--- src/rtl/tmds_pkg.sv ---
// Shared TMDS receive-side constants: control tokens, HDMI TERC4 code table and
// the word-alignment state encoding.
package tmds_pkg;

    localparam logic [9:0] TOKEN_C00 = 10'b1101010100;
    localparam logic [9:0] TOKEN_C01 = 10'b0010101011;
    localparam logic [9:0] TOKEN_C10 = 10'b0101010100;
    localparam logic [9:0] TOKEN_C11 = 10'b1010101011;

    // Index k holds the 10-bit code carrying nibble k.
    localparam logic [15:0][9:0] TERC4_CODE = {
        10'b1011000011, 10'b0101100011, 10'b1001110001, 10'b1010001110,
        10'b1011000110, 10'b0110011100, 10'b0100111001, 10'b1011001100,
        10'b0100111100, 10'b0110001110, 10'b0100011110, 10'b0101110001,
        10'b1011100010, 10'b1011100100, 10'b1001100011, 10'b1010011100
    };

    typedef enum logic {
        SEARCH = 1'b0,
        LOCKED = 1'b1
    } align_state_t;

endpackage

--- src/rtl/tmds_word_decode.sv ---
// Combinational decode of one aligned TMDS word into token/ctrl, pixel byte and,
// when TMDS_WORD_DECODER_TERC4_EN is defined, the TERC4 nibble.
module tmds_word_decode
    import tmds_pkg::*;
(
    input  logic [9:0] w,
    output logic       is_token,
    output logic [1:0] ctrl,
    output logic [7:0] data,
    output logic       terc4_valid,
    output logic [3:0] terc4
);

    logic [7:0] q;
    logic [7:0] qx;

    always_comb begin
        is_token = 1'b1;
        ctrl     = 2'b00;
        case (w)
            TOKEN_C00: ctrl = 2'b00;
            TOKEN_C01: ctrl = 2'b01;
            TOKEN_C10: ctrl = 2'b10;
            TOKEN_C11: ctrl = 2'b11;
            default:   is_token = 1'b0;
        endcase
    end

    // Undo the optional inversion, then the XOR/XNOR transition chain.
    assign q    = w[9] ? ~w[7:0] : w[7:0];
    assign qx   = q ^ {q[6:0], 1'b0};
    assign data = w[8] ? {qx[7:1], q[0]} : {~qx[7:1], q[0]};

`ifdef TMDS_WORD_DECODER_TERC4_EN
    always_comb begin
        terc4_valid = 1'b0;
        terc4       = 4'd0;
        for (int k = 0; k < 16; k++) begin
            if (w == TERC4_CODE[k]) begin
                terc4_valid = 1'b1;
                terc4       = 4'(k);
            end
        end
    end
`else
    assign terc4_valid = 1'b0;
    assign terc4       = 4'd0;
`endif

endmodule

--- src/rtl/tmds_word_decoder.sv ---
// TMDS receive channel: bit-slip word alignment on control-token runs and
// registered word decode. Optional TERC4 detection via TMDS_WORD_DECODER_TERC4_EN.
module tmds_word_decoder
    import tmds_pkg::*;
#(
    parameter int LOCK_COUNT     = 8,
    parameter int SEARCH_WINDOW  = 1024,
    parameter int UNLOCK_TIMEOUT = 4096
) (
    input  logic       pixclk,
    input  logic       resetn,
    input  logic [9:0] tmds_in,
    output logic [7:0] data,
    output logic [1:0] ctrl,
    output logic       de,
    output logic       locked,
    output logic [3:0] offset,
    output logic [3:0] terc4,
    output logic       terc4_valid
);

    localparam int RUN_W = $clog2(LOCK_COUNT + 1);
    localparam int WIN_W = $clog2(SEARCH_WINDOW + 1);
    localparam int TMO_W = $clog2(UNLOCK_TIMEOUT + 1);

    logic [19:0]      hist_p0;
    logic [9:0]       w_p1;
    logic             dec_is_token;
    logic [1:0]       dec_ctrl;
    logic [7:0]       dec_data;
    logic             dec_terc4_valid;
    logic [3:0]       dec_terc4;

    align_state_t     state, state_next;
    logic [3:0]       offset_next;
    logic [RUN_W-1:0] run_cnt, run_next, run_inc;
    logic [WIN_W-1:0] win_cnt, win_next, win_inc;
    logic [TMO_W-1:0] tmo_cnt, tmo_next, tmo_inc;

    // Stage p0: two-word history so any of the ten bit offsets can be extracted.
    always_ff @(posedge pixclk) begin
        if (!resetn) hist_p0 <= '0;
        else         hist_p0 <= {tmds_in, hist_p0[19:10]};
    end

    // Stage p1: aligned word and its combinational decode.
    always_comb begin
        w_p1 = hist_p0[9:0];
        for (int k = 1; k < 10; k++) begin
            if (offset == 4'(k)) w_p1 = hist_p0[k +: 10];
        end
    end

    tmds_word_decode u_decode (
        .w           (w_p1),
        .is_token    (dec_is_token),
        .ctrl        (dec_ctrl),
        .data        (dec_data),
        .terc4_valid (dec_terc4_valid),
        .terc4       (dec_terc4)
    );

    assign run_inc = run_cnt + 1'b1;
    assign win_inc = win_cnt + 1'b1;
    assign tmo_inc = tmo_cnt + 1'b1;

    always_comb begin
        state_next  = state;
        offset_next = offset;
        run_next    = run_cnt;
        win_next    = win_cnt;
        tmo_next    = tmo_cnt;
        case (state)
            SEARCH: begin
                run_next = dec_is_token ? run_inc : '0;
                win_next = win_inc;
                // A completed run takes priority over a window expiring on the same word.
                if (dec_is_token && run_inc == RUN_W'(LOCK_COUNT)) begin
                    state_next = LOCKED;
                    run_next   = '0;
                    win_next   = '0;
                    tmo_next   = '0;
                end else if (win_inc == WIN_W'(SEARCH_WINDOW)) begin
                    offset_next = (offset == 4'd9) ? 4'd0 : offset + 4'd1;
                    run_next    = '0;
                    win_next    = '0;
                end
            end
            LOCKED: begin
                tmo_next = dec_is_token ? '0 : tmo_inc;
                if (!dec_is_token && tmo_inc == TMO_W'(UNLOCK_TIMEOUT)) begin
                    state_next = SEARCH;
                    run_next   = '0;
                    win_next   = '0;
                    tmo_next   = '0;
                end
            end
            default: state_next = SEARCH;
        endcase
    end

    always_ff @(posedge pixclk) begin
        if (!resetn) begin
            state   <= SEARCH;
            offset  <= 4'd0;
            run_cnt <= '0;
            win_cnt <= '0;
            tmo_cnt <= '0;
        end else begin
            state   <= state_next;
            offset  <= offset_next;
            run_cnt <= run_next;
            win_cnt <= win_next;
            tmo_cnt <= tmo_next;
        end
    end

    // Stage p2: output registers, gated by the state this word leaves the FSM in,
    // so de and locked always agree.
    always_ff @(posedge pixclk) begin
        if (!resetn) begin
            data        <= 8'd0;
            ctrl        <= 2'b00;
            de          <= 1'b0;
            terc4       <= 4'd0;
            terc4_valid <= 1'b0;
        end else begin
            terc4       <= dec_terc4;
            terc4_valid <= dec_terc4_valid;
            if (state_next == LOCKED && !dec_is_token) begin
                de   <= 1'b1;
                data <= dec_data;
            end else begin
                de   <= 1'b0;
                data <= 8'd0;
            end
            if (state_next == LOCKED && dec_is_token) ctrl <= dec_ctrl;
        end
    end

    assign locked = (state == LOCKED);

endmodule

--- config.mk ---
export PLATFORM = asap7
export DESIGN_NAME = tmds_word_decoder
export DESIGN_NICKNAME = d
export VERILOG_FILES = /design/src/rtl/tmds_pkg.sv /design/src/rtl/tmds_word_decode.sv /design/src/rtl/tmds_word_decoder.sv
export SDC_FILE = /design/constraint.sdc
export NUM_CORES = 1
export LEC_CHECK = 0
export ABC_AREA = 1
export BUFFER_PORTS_ARGS = -buffer_cell BUFx2_ASAP7_75t_R
export CORE_MARGIN = 2.5
export CORE_UTILIZATION = 45
export CORNER = BC
export DETAILED_ROUTE_END_ITERATION = 10
export GPL_ROUTABILITY_DRIVEN = 0
export HOLD_SLACK_MARGIN = 2.0
export PLACE_DENSITY = 0.64
export SLEW_MARGIN = 40
export SYNTH_ARGS = -nofsm -noshare
export SYNTH_HDL_FRONTEND = slang
export SYNTH_SLANG_ARGS = --single-unit
--- constraint.sdc ---
# times in ps, capacitances in fF
create_clock -name pixclk -period 343 [get_ports pixclk]
set_clock_uncertainty 5 [all_clocks]
set_input_delay 68.6 -clock pixclk [delete_from_list [all_inputs] [get_ports pixclk]]
set_output_delay 68.6 -clock pixclk [all_outputs]
set_load 10 [all_outputs]
== After elaboration in Yosys (flattened, before gate mapping) ==
Index checks and enable logic that the tools add are counted.

* Register bits after elaboration: 64
* Output and inout bits: 21
* Logic and storage cells: 75

* Add/subtract/negate cells: 4
* Equality and inequality tests: 18
* Muxes and demuxes: 31
* Bitwise logic cells: 5
* Reductions and logical operators: 8

{| class="wikitable"
|+ Operators with widths
! kind !! number
|-
| 2-to-1 mux 10 bit || 9
|-
| 2-to-1 mux 13 bit || 3
|-
| 2-to-1 mux 11 bit || 3
|-
| one-hot mux 13 bit (2 select lines) || 1
|-
| one-hot mux 11 bit (2 select lines) || 1
|-
| == test 10 bit (second input constant) || 2
|-
| 2-to-1 mux 4 bit || 5
|-
| == test 4 x 3 -> 1 bit (second input constant) || 4
|-
| 2-to-1 mux 8 bit || 2
|-
| adder 13 x 1 -> 13 bit (second input constant) || 1
|-
| == test 13 bit (second input constant) || 1
|-
| == test 4 bit (second input constant) || 3
|-
| adder 11 x 1 -> 11 bit (second input constant) || 1
|-
| == test 11 bit (second input constant) || 1
|-
| == test 10 x 8 -> 1 bit (second input constant) || 1
|-
| == test 10 x 9 -> 1 bit (second input constant) || 1
|-
| adder 4 x 1 -> 4 bit (second input constant) || 2
|-
| == test 4 x 2 -> 1 bit (second input constant) || 2
|-
| NOT 8 bit || 1
|-
| one-hot mux 4 bit (2 select lines) || 1
|-
| XOR 8 bit || 1
|-
| NOT 7 bit || 1
|-
| one-hot mux 2 bit (3 select lines) || 1
|-
| == test 4 x 1 -> 1 bit (second input constant) || 1
|-
| other kinds (10) || 17
|}

== Logic depth before layout (Yosys ltp) ==
Gate-level depths: netlist of the first run.

* Word-level depth: 19
* Mapped depth: 22
* Mapped depth without buffers: 17

== By module ==
Synthesis of the first run repeated with hierarchy kept, for this count alone.

* Cell total of the unflattened synthesis: 589
* Area total of the unflattened synthesis: 68.089 um2

{| class="wikitable"
|+ Modules (own cells, without submodules)
! module !! instances !! cells each !! area an instance (um2) !! seq. area each (um2)
|-
| tmds_word_decoder || 1 || 543 || 63.292 || 20.120
|-
| tmds_word_decode || 1 || 46 || 4.797 || 0.000
|}

== Worst setup path before layout of the first run ==
No wires, ideal clock.

* Path kind: register -> register
* From: register offset[3]
* To: register tmo_cnt[0]
* Setup time: 13.9 ps
* Arrival: 338.8 ps
* Required time: 324.1 ps
* Setup slack: -14.7 ps
* Cell stages (with the launch flop): 19
* Buffers on the path: 4
* Cells stage by stage: DFFHQNx1 > BUFx4f > INVx1 > OR4x1 > BUFx3 > BUFx2 > NOR2x1 > AOI21x1 > OAI21x1 > AOI21x1 > OAI21x1 > NOR2x1 > NAND2x1 > OAI21x1 > NAND2x2 > AND3x4 > BUFx6f > NAND2x1 > AOI21x1

* Longest elaborated chain between the ends: 17

{| class="wikitable"
|+ RTL lines
! what !! line !! text
|-
| start: declaration || tmds_word_decoder.sv:17 || <nowiki>output logic [3:0] offset,</nowiki>
|-
| start signal: assignment || tmds_word_decoder.sv:111 || <nowiki>offset <= offset_next;</nowiki>
|-
| == test 4 x 1 -> 1 bit || tmds_word_decoder.sv:50 || <nowiki>if (offset == 4'(k)) w_p1 = hist_p0[k +: 10];</nowiki>
|-
| 2-to-1 mux 10 bit (8 in series) || tmds_word_decoder.sv:50 ||
|-
| 2-to-1 mux 10 bit (*) || tmds_word_decoder.sv:50 ||
|-
| == test 10 bit, or another cell as far along || tmds_word_decode.sv:20 || <nowiki>case (w)</nowiki>
|-
| OR reduction 4 bit (no line) (*) || -- ||
|-
| 2-to-1 mux 1 bit (*) || tmds_word_decode.sv:20 ||
|-
| zero test 1 bit || tmds_word_decoder.sv:91 || <nowiki>if (!dec_is_token && tmo_inc == TMO_W'(UNLOCK_TIMEOUT)) begin</nowiki>
|-
| logical AND 1 bit || tmds_word_decoder.sv:91 ||
|-
| 2-to-1 mux 13 bit || tmds_word_decoder.sv:91 ||
|-
| one-hot mux 13 bit (2 select lines) || tmds_word_decoder.sv:73 || <nowiki>case (state)</nowiki>
|-
| end signal: assignment || tmds_word_decoder.sv:114 || <nowiki>tmo_cnt <= tmo_next;</nowiki>
|-
| end: declaration || tmds_word_decoder.sv:38 || <nowiki>logic [TMO_W-1:0] tmo_cnt, tmo_next, tmo_inc;</nowiki>
|}

Mark *: on every way between the ends. The rest lies on a longest branch, timed or not.
A chain may end at the register's enable or synchronous reset.

== Worst setup path in the final report of the first run ==
* From: register offset[0]
* To: register win_cnt[2]

* Longest elaborated chain between the ends: 16

{| class="wikitable"
|+ RTL lines
! what !! line !! text
|-
| == test 4 x 1 -> 1 bit || tmds_word_decoder.sv:50 ||
|-
| 2-to-1 mux 10 bit (8 in series) || tmds_word_decoder.sv:50 ||
|-
| 2-to-1 mux 10 bit (*) || tmds_word_decoder.sv:50 ||
|-
| == test 10 bit, or another cell as far along || tmds_word_decode.sv:20 ||
|-
| OR reduction 4 bit (no line) (*) || -- ||
|-
| 2-to-1 mux 1 bit (*) || tmds_word_decode.sv:20 ||
|-
| logical AND 1 bit / zero test 1 bit (equally long branches) || tmds_word_decoder.sv:78, tmds_word_decoder.sv:91 ||
|-
| 2-to-1 mux 11 bit / logical AND 1 bit (equally long branches) || tmds_word_decoder.sv:78, tmds_word_decoder.sv:91 ||
|-
| one-hot mux 11 bit (2 select lines) / != test 2 x 1 -> 1 bit (equally long branches) || -- ||
|-
| end signal: assignment || tmds_word_decoder.sv:113 || <nowiki>win_cnt <= win_next;</nowiki>
|-
| end: declaration || tmds_word_decoder.sv:37 || <nowiki>logic [WIN_W-1:0] win_cnt, win_next, win_inc;</nowiki>
|}

Marked as above.

==> impl_results.md, run 1 <==
* Design area at 88.15 µm²
* Pleak at 63.15 nW
* Antenna viol nets, final at 0
* Max-Cap Viols at 0
* Length of routed M4 wiring at 118 µm
* Hold buffers post-CTS at 0
* CP Launch Type: flop
* Cell Area, Synth at 80.99 µm²
* Avg Synthesized Cell Area at 0.1126 µm²
* Post-synth top area share at 23.04%
* Slowest CP cell: DFFHQNx2
* Root Buffer: BUFx4
* Rows at 48
* Fraction of layout cells with a size suffix above 1 at 22.48%
* WL M2 at 616 µm
* Vert. Die Dim at 18.42 µm
* Crit path max-delay family: compound AO/OA/AOI/OAI gates
* Critical path's largest stage delay at 54 ps
* Critical Path Fanout Max at 17
* Sink Count at 64
* Initial core utilization at 46.85%
* Hpwl dp at 1.244 mm
* Total global-route track usage at 5.617%
* Slew Limit Fails at 0
* CP endpoint kind: flop
* #FFs+latches synth at 64
* Pre-CTS setup slack at 4.604 ps
* Max Root-Sink Buffers at 2
* Antenna cells at 0
* Clock Latency Late Sink at 49 ps
* PD cells at 6462 nW/µm²
* Tcrit/Tclk final at 98.95%
* Post-synthesis cell type count at 30
* Vias per inst at 6.556
* Min-Delay Path Class: in -> reg
* Fmax at 2.946 GHz
* Fin Hold WS at 25.65 ps
* Drt initial violations at 88
* Commonest non-fill, non-tap cells in the layout: INVx1 (118), AOI21x1 (105), NOR2x1 (75), OAI21x1 (71), NAND2x1 (69)
* Global route overflow at 0
* # DRC at 0
* Crit path buf inv count at 4
* Final worst slack at 3.604 ps
* Area delta synth->final at 8.839%
* Post-synthesis sequential area ratio at 23.04%
* Vias in the first global route at 5,259
* Final hold vios at 0
* Die area at 339.1 µm²
* Outcome: finished, final reports clean
* Crit Path Class: reg -> reg
* Area leader, netlist: DFFHQNx1
* I/O Pins at 33
* Port Buf Inserts at 27
* Ranking of synthesized cells by area: DFFHQNx1 (23%), AOI21x1 (15%), OAI21x1 (10%)
* Relative slew slack at 75.55%
* Arrival time at the worst endpoint at 369 ps
* CP dominant cell by count: AOI21x1
* Core footprint at 172.9 µm²
* Commonest non-fill, non-tap cell in the layout: INVx1
* Clock slew at reported path FFs at 18 ps
* WL M3 at 803 µm
* CTS H-tree lvls at 3
* Worst slew pin tran at 78.25 ps
* Yosys warns at 1
* Die W at 18.42 µm
* Total CTS buffers at 9
* Global-route wire length before repair at 2.534 mm
* Gate Count Post-Synth at 719
* Wire per inst at 1.830 µm
* Final setup fails at 0
* CTS tree: built
* Peak supply drop at 0.001888 V
* Routed WL at 1.576 mm
* 1st-pass router iterations at 2
* CP Data Required Time at 372 ps
* Nets at 772
* Largest net degree at the start of global routing at 23
* Unrepaired setup endpoints after global routing: true
* Worst-path cell chain: INVx4, NOR2x2, NAND2x2, BUFx4f, OAI21x1, INVx1, AOI21x1, AOI21x1, AOI21x1, OAI21x1, AOI21x1, NAND2x1, NOR2x1, AOI21x1, NOR2x1, AOI21x1, BUFx6f, NAND2x1, AOI21x1
* Via count at 5,645
* Area of placed instances at 85.56 µm²
* Post-layout min period at 339.4 ps
-- cells by family after synthesis --
family          share of synthesized area (%)
xor+xnor                                6.535
other cells                           0.05401
buf+inv                                 12.55
simple gates                            26.30
compound gates                          31.52
flops                                   23.04
-- stage by stage --
step | power, mW | utilization, % | setup TNS [ps] | instances
floorplan | 0.3721 | - | 0 | 723
global placement | 0.3808 | 49.49 | 0 | 836
detailed placement | 0.3811 | 49.49 | 0 | 836
CTS | 0.5724 | 50.40 | 0 | 852
global route | 0.5865 | 51.00 | -78.31 | 861
finish | 0.5696 | 51.00 | 0 | 861
-- path summary, 6_finish.rpt --
kind | from | to | slack, ps | cells past startpoint
setup / recovery | offset[0] | win_cnt[2] | 4 | 19
hold / removal | tmds_in[4] | hist_p0[14] | 26 | 2
setup reg to reg | offset[0] | win_cnt[2] | 4 | 19
hold reg to reg | hist_p0[19] | hist_p0[9] | 29 | 1
-- power breakdown --
group	switching, mW	internal, mW
registers	0.00740	0.285
clock network	0.117	0.0810
logic	0.0455	0.0336
total	0.170	0.400
-- layout make-up --
| type | count | area, µm² |
|---|---|---|
| Clock inverter | 6 | 0.5249 |
| Fill cell | 934 | 84.71 |
| Sequential cell | 64 | 18.72 |
| Timing Repair Buffer | 75 | 7.013 |
| Tie cell | 5 | 0.2187 |
| Multi-Input combinational cell | 480 | 52.15 |
| Inverter | 125 | 5.686 |
| Clock buffer | 10 | 1.035 |
| Tap cell | 96 | 2.799 |
-- registers in the layout, summed over array words and instances, names as in the netlist --
signal,cells
de,1
run_cnt,4
offset,4
ctrl,2
hist_p0,20
data,8
tmo_cnt,13
win_cnt,11
locked,1
-- metal layers --
metal	vias to the layer above	GRT usage, %	part of all wire, %
M1	2343	-	-
M2	3066	12.31	39
M3	198	11.49	51
M4	38	1.972	7.5
M5	0	1.357	2.3
M6	0	0	0
M7	-	0	0
-- synth_stat cells --
cell type / instances
OA21x2: 3
OR2x2: 3
OR4x1: 4
DFFHQNx1: 64
INVx3: 1
BUFx4f: 4
INVx4: 1
NAND3x1: 13
OAI22x1: 4
TIELOx1: 1
AND2x4: 2
AND2x2: 20
AO21x1: 44
AND3x1: 16
NAND2x2: 6
INVx2: 4
NOR3x1: 8
OAI21x1: 71
NOR2x2: 1
BUFx2: 29
NOR2x1: 75
INVx1: 119
OA211x2: 1
AOI21x1: 105
BUFx6f: 10
NAND2x1: 69
AOI22x1: 1
XOR2x2: 33
BUFx3: 6
AND3x4: 1
-- timing repair --
item | CTS | global route
endpoints found under the setup margin | 0 | 42
setup buffers | 0 | 9
gates resized for setup | 0 | 11
No activity file was read; power rests on OpenSTA's default activity.
==> inputs of run 2 (changes only) <==
--- a/config.mk
+++ b/config.mk
@@ -7,7 +7,7 @@
 export LEC_CHECK = 0
 export ABC_AREA = 1
 export BUFFER_PORTS_ARGS = -buffer_cell BUFx2_ASAP7_75t_R
-export CORE_MARGIN = 2.5
+export CORE_MARGIN = 1
 export CORE_UTILIZATION = 45
 export CORNER = BC
 export DETAILED_ROUTE_END_ITERATION = 10
==> run 2 against run 1 <==
Net effect:
- cell area up 4.5%
- sequential share of layout area down 0.95 points
- critical path depth is 1 lower
- routed wire length down 0.32%
- critical endpoint is now win_cnt[1]
- setup slack better by 2.2 ps
- largest cell class unchanged
- register-to-register slack better by 2 ps
- total power is 11% higher
- final cell count grew 3.7%
- sequential power is essentially flat
- die area fell by 30%
- largest power group unchanged
==> impl_results.md, run 2 (synthesized netlist as in run 1, its figures left out) <==
* Post-layout min period at 337.2 ps
* Arrival time at the worst endpoint at 367 ps
* Design area at 92.15 µm²
* Crit path max-delay family: compound AO/OA/AOI/OAI gates
* Worst reg2reg setup slack at 6 ps
* CP Launch Type: flop
* Slew Limit Fails at 0
* Max reg flops at 20
* Layout Cells excl Fill at 893
* Initial core utilization at 45.90%
* Hpwl dp at 1.205 mm
* Port Buf Inserts at 27
* Routed WL at 1.571 mm
* Sum Neg Setup Slack at 0 ps
* Antenna viol nets, final at 0
* CP dominant cell by count: AOI21x1
* Wire per inst at 1.759 µm
* Total internal power at 477.9 µW
* Sink Count at 64
* Commonest non-fill, non-tap cell in the layout: INVx1
* Relative slew slack at 76.30%
* 1st-pass router iterations at 3
* Vert. Die Dim at 15.42 µm
* Critical path's largest stage delay at 55 ps
* Antenna cells at 0
* Comb pwr share at 12.7%
* Core Util, Final at 52.22%
* Die area at 237.6 µm²
* Sequential power share at 46.2%
* Worst-path cell chain: BUFx3, NOR2x2, BUFx2, NAND3x1, AOI21x1, OAI21x1, AOI21x1, OAI21x1, AOI21x1, OAI21x1, NAND2x1, NOR2x1, AOI21x1, NOR2x1, AOI21x1, BUFx3, NAND2x1, AOI21x1
* Final hold vios at 0
* CP endpoint kind: flop
* Clock Latency Late Sink at 47 ps
* Nets at 803
* Psw at 155.8 µW
* Tcrit/Tclk final at 98.32%
* Slowest CP cell: DFFHQNx2
* Top reg by flops: hist_p0
* Max Root-Sink Buffers at 2
* Biggest regs: hist_p0: 20 flops, tmo_cnt: 13 flops, win_cnt: 11 flops
* Fmax at 2.965 GHz
* Root Buffer: BUFx4
* Vias in the first global route at 5,418
* I/O Pins at 33
* Global route overflow at 0
* Area delta synth->final at 13.77%
* Total global-route track usage at 7.942%
* Pleak at 68.49 nW
* Total CTS buffers at 9
* Max-Cap Viols at 0
* Core footprint at 176.5 µm²
* Die W at 15.42 µm
* CP Data Required Time at 373 ps
* Crit Path Class: reg -> reg
* Worst slew pin tran at 75.85 ps
* Via count at 5,735
* Vias per inst at 6.422
* Critical Path Fanout Max at 8
* Unrepaired setup endpoints after global routing: true
* Peak supply drop at 0.001987 V
* Drt initial violations at 62
* PD cells at 6878 nW/µm²
* Min-Delay Path Class: in -> reg
* CTS tree: built
* Clk pwr share at 41.1%
* Largest net degree at the start of global routing at 31
* # fillers at 960
* Area of placed instances at 85.88 µm²
* Rows at 49
* Dpl cells at 841
* Fraction of layout cells with a size suffix above 1 at 25.91%
* Commonest non-fill, non-tap cells in the layout: INVx1 (118), AOI21x1 (105), NOR2x1 (72), OAI21x1 (71), NAND2x1 (68)
* Sw frac at 24.58%
* Final setup fails at 0
* Clock slew at reported path FFs at 15 ps
* Fin Hold WS at 26.89 ps
* Global-route wire length before repair at 2.501 mm
* Crit path buf inv count at 3
* Outcome: finished, final reports clean
* # DRC at 0
* CTS H-tree lvls at 3
-- run 2: cell types whose count changed in the layout (fill, tap and decap cells not counted), moves of 2 or more --
cell / delta
BUFx3: +28
INVx3: -4
INVx5: -3
NOR2x1: -3
NOR2x2: +3
BUFx10: +2
BUFx12: +2
BUFx2: +2
DFFHQNx1: +2
DFFHQNx2: -2
-- run 2: worst paths after layout --
check / to / startpoint / cells after the start
setup / recovery: win_cnt[1] / offset[0] / 18
setup reg to reg: win_cnt[1] / offset[0] / 18
hold reg to reg: hist_p0[9] / hist_p0[19] / 1
hold / removal: hist_p0[14] / tmds_in[4] / 2
-- run 2: what timing repair did --
action / CTS / global route
setup buffers: 1 / 31
cloned: 0 / 5
gates resized for setup: 2 / 25
endpoints found under the hold margin: 0 / 0
setup endpoints to repair: 5 / 41
pin swaps: 0 / 17
hold buffers: 0 / 0
-- run 2: power by group through the flow --
| stage | clock, mW | sequential (mW) | combinational (mW) |
|---|---|---|---|
| 6_report | 0.260 | 0.293 | 0.0805 |
| 3_5_place_dp | 0 | 0.303 | 0.0790 |
| 3_3_place_gp | 0 | 0.302 | 0.0786 |
| 5_1_grt | 0.271 | 0.293 | 0.0839 |
| 2_1_floorplan | 0 | 0.301 | 0.0712 |
| 4_1_cts | 0.262 | 0.293 | 0.0792 |
-- run 2: final cells by class --
class / count / area [µm²] / share of cell area (%)
multi-input cells: 480 / 52.59 / 57.07
flip-flops and latches: 64 / 18.69 / 20.28
repair buffers: 106 / 9.958 / 10.81
inverters: 125 / 5.701 / 6.187
well taps: 98 / 2.858 / 3.101
clock buffers: 15 / 2.129 / 2.310
tie cells: 5 / 0.2187 / 0.2373
-- run 2: metal layers --
metal  share of wire (%)  wire, µm  global-route usage (%)  vias up
M1                     -         -                       -     2404
M2                    40       623                   17.57     3069
M3                    53       829                   17.03      235
M4                   5.9        92                   1.793       27
M5                   1.6        25                   1.796        0
M6                     0         0                       0        0
M7                     0         0                       0        -
-- run 2: stage by stage --
| stage | setup WS [ps] | power (mW) |
|---|---|---|
| floorplan | 0.3731 | 0.3721 |
| global placement | 2.355 | 0.3811 |
| detailed placement | -0.4351 | 0.3816 |
| CTS | 1.508 | 0.6345 |
| global route | -4.952 | 0.6483 |
| finish | 5.758 | 0.6338 |
==> inputs of run 3 (changes only) <==
--- a/config.mk
+++ b/config.mk
@@ -13,7 +13,7 @@
 export DETAILED_ROUTE_END_ITERATION = 10
 export GPL_ROUTABILITY_DRIVEN = 0
 export HOLD_SLACK_MARGIN = 2.0
-export PLACE_DENSITY = 0.64
+export PLACE_DENSITY_LB_ADDON = 0.08
 export SLEW_MARGIN = 40
 export SYNTH_ARGS = -nofsm -noshare
 export SYNTH_HDL_FRONTEND = slang
==> run 3 against run 2 <==
Net effect:
- final cell count down 1.9%
- utilization down 1.2 points
- global-route usage up 0.24 points
- non-clock buffer count down 18
- sequential cell count unchanged
- setup slack better by 3.8 ps
- count of clock-buffer cells in the layout down 4
- sequential power about the same
- hold slack about the same
- critical path type unchanged
- largest power group unchanged
==> impl_results.md, run 3 (synthesized netlist as in run 1, its figures left out) <==
* # fillers at 976
* Max reg flops at 20
* Hpwl dp at 1.237 mm
* Total global-route track usage at 8.182%
* Min-Delay Path Class: in -> reg
* FF-to-FF End: win_cnt[5]
* Outcome: finished, final reports clean
* Total CTS buffers at 9
* CTS tree: built
* Commonest non-fill, non-tap cell in the layout: INVx1
* Clock Latency Late Sink at 48 ps
* # DRC at 0
* Multi-input gate area at 52.36 µm²
* Worst reg2reg setup slack at 10 ps
* Commonest non-fill, non-tap cells in the layout: INVx1 (118), AOI21x1 (105), NOR2x1 (73), OAI21x1 (71), NAND2x1 (68)
* Die area at 237.6 µm²
* Fmax at 2.999 GHz
* Vert. Die Dim at 15.42 µm
* Port Buf Inserts at 27
* CP dominant cell by count: AOI21x1
* Global-route wire length before repair at 2.557 mm
* Design area at 90.09 µm²
* Die W at 15.42 µm
* Post-layout min period at 333.5 ps
* PD cells at 6786 nW/µm²
* Biggest regs: hist_p0: 20 flops, tmo_cnt: 13 flops, win_cnt: 11 flops
* Cell depth of the worst flop-to-flop path at 18
* 1st-pass router iterations at 4
* Root Buffer: BUFx4
* Slew Limit Fails at 0
* Routed WL at 1.570 mm
* Sum Neg Setup Slack at 0 ps
* Relative slew slack at 63.77%
* CTS H-tree lvls at 3
* Tcrit/Tclk final at 97.22%
* Antenna viol nets, final at 0
* Area delta synth->final at 11.23%
* Final setup fails at 0
* Area of placed instances at 86.43 µm²
* Rows at 49
* Worst slew pin tran at 115.9 ps
* Max Root-Sink Buffers at 2
* Final hold vios at 0
* Cell count of the worst hold path at 2
* Pleak at 65.80 nW
* Core footprint at 176.5 µm²
* CP Launch Type: flop
* Fraction of layout cells with a size suffix above 1 at 24.04%
* Vias per inst at 6.481
* Vias in the first global route at 5,358
* Critical Path Fanout Max at 12
* Slowest CP cell: DFFHQNx2
* Initial core utilization at 45.90%
* Peak supply drop at 0.002453 V
* Top reg by flops: hist_p0
* Critical path's largest stage delay at 53 ps
* Crit Path Class: reg -> reg
* Wire per inst at 1.792 µm
* CP endpoint kind: flop
* Via count at 5,677
* Antenna cells at 0
* Nets at 785
* FF-to-FF Start: offset[0]
* Clock slew at reported path FFs at 17 ps
* I/O Pins at 33
* Unrepaired setup endpoints after global routing: true
* Largest net degree at the start of global routing at 30
* Global route overflow at 0
* Worst-path cell chain: NOR2x1, NAND2x2, BUFx6f, NOR2x1, INVx1, OAI21x1, AOI21x1, OAI21x1, AOI21x1, OAI21x1, NAND2x1, NOR2x1, AOI21x1, NOR2x1, AOI21x1, BUFx6f, NAND2x1, AOI21x1
* Sequential Area at 18.71 µm²
* Sink Count at 64
* Arrival time at the worst endpoint at 363 ps
* Min-delay src: tmds_in[6]
* Hold-critical path endpoint: hist_p0[16]
* CP Data Required Time at 373 ps
* Max-Cap Viols at 0
* Fin Hold WS at 26.84 ps
* Drt initial violations at 84
[run 3: worst max-delay path by stage]
stage,from,to,slack (ps),cells past startpoint
6_report,offset[0],win_cnt[5],10,18
5_1_grt,offset[1],tmo_cnt[3],-3,19
4_1_cts,offset[1],ctrl[0],2,19
3_5_place_dp,offset[1],offset[1],6,19
3_3_place_gp,offset[1],offset[3],9,19
2_1_floorplan,offset[3],tmo_cnt[0],0.4,21
[run 3: what timing repair did]
action / 4_1_cts / 5_1_grt
hold buffers: 0 / 0
endpoints found under the setup margin: 0 / 32
gates resized for setup: 0 / 16
setup buffers: 0 / 12
[run 3: worst max-delay path: cells and delay by family, from the launching register on]
family / cells / cell delay [ps]
and+or+nand+nor: 7 / 103
AOI/OAI and AO/OA: 8 / 95
DFF: 1 / 53
buffers and inverters: 3 / 53
[run 3: layout make-up]
type,instances,share of cell area [%]
clock buffers,11,1.635
clock inverters,5,0.4855
inverters,125,6.312
multi-input cells,480,58.12
flip-flops and latches,64,20.76
well taps,98,3.172
tie cells,5,0.2428
repair buffers,88,9.273
[run 3: power by group]
part / internal [mW] / switching [mW] / total, mW / leakage (nW)
Sequential: 0.285 / 0.00684 / 0.292 / 10.6
Combinational: 0.0365 / 0.0469 / 0.0835 / 53.6
Clock: 0.118 / 0.118 / 0.236 / 1.55
Total: 0.439 / 0.172 / 0.611 / 65.8
[run 3: stage by stage]
stage	setup slack (ps)	power, mW	instances	utilization, %
2_1_floorplan	0.3731	0.3721	723	-
3_3_place_gp	8.643	0.3841	846	48.98
3_5_place_dp	6.207	0.3843	846	48.98
4_1_cts	2.370	0.6143	862	50.06
5_1_grt	-2.614	0.6282	876	51.05
6_report	9.549	0.6113	876	51.05
[run 3: layer usage]
metal  global-route usage (%)  wire length, µm  vias to the layer above
M7                          0                0                        -
M6                          0                0                        0
M5                      1.864               26                        0
M4                      1.858               73                       38
M3                      16.85              807                      190
M2                      18.93              662                     3080
M1                          -                -                     2369
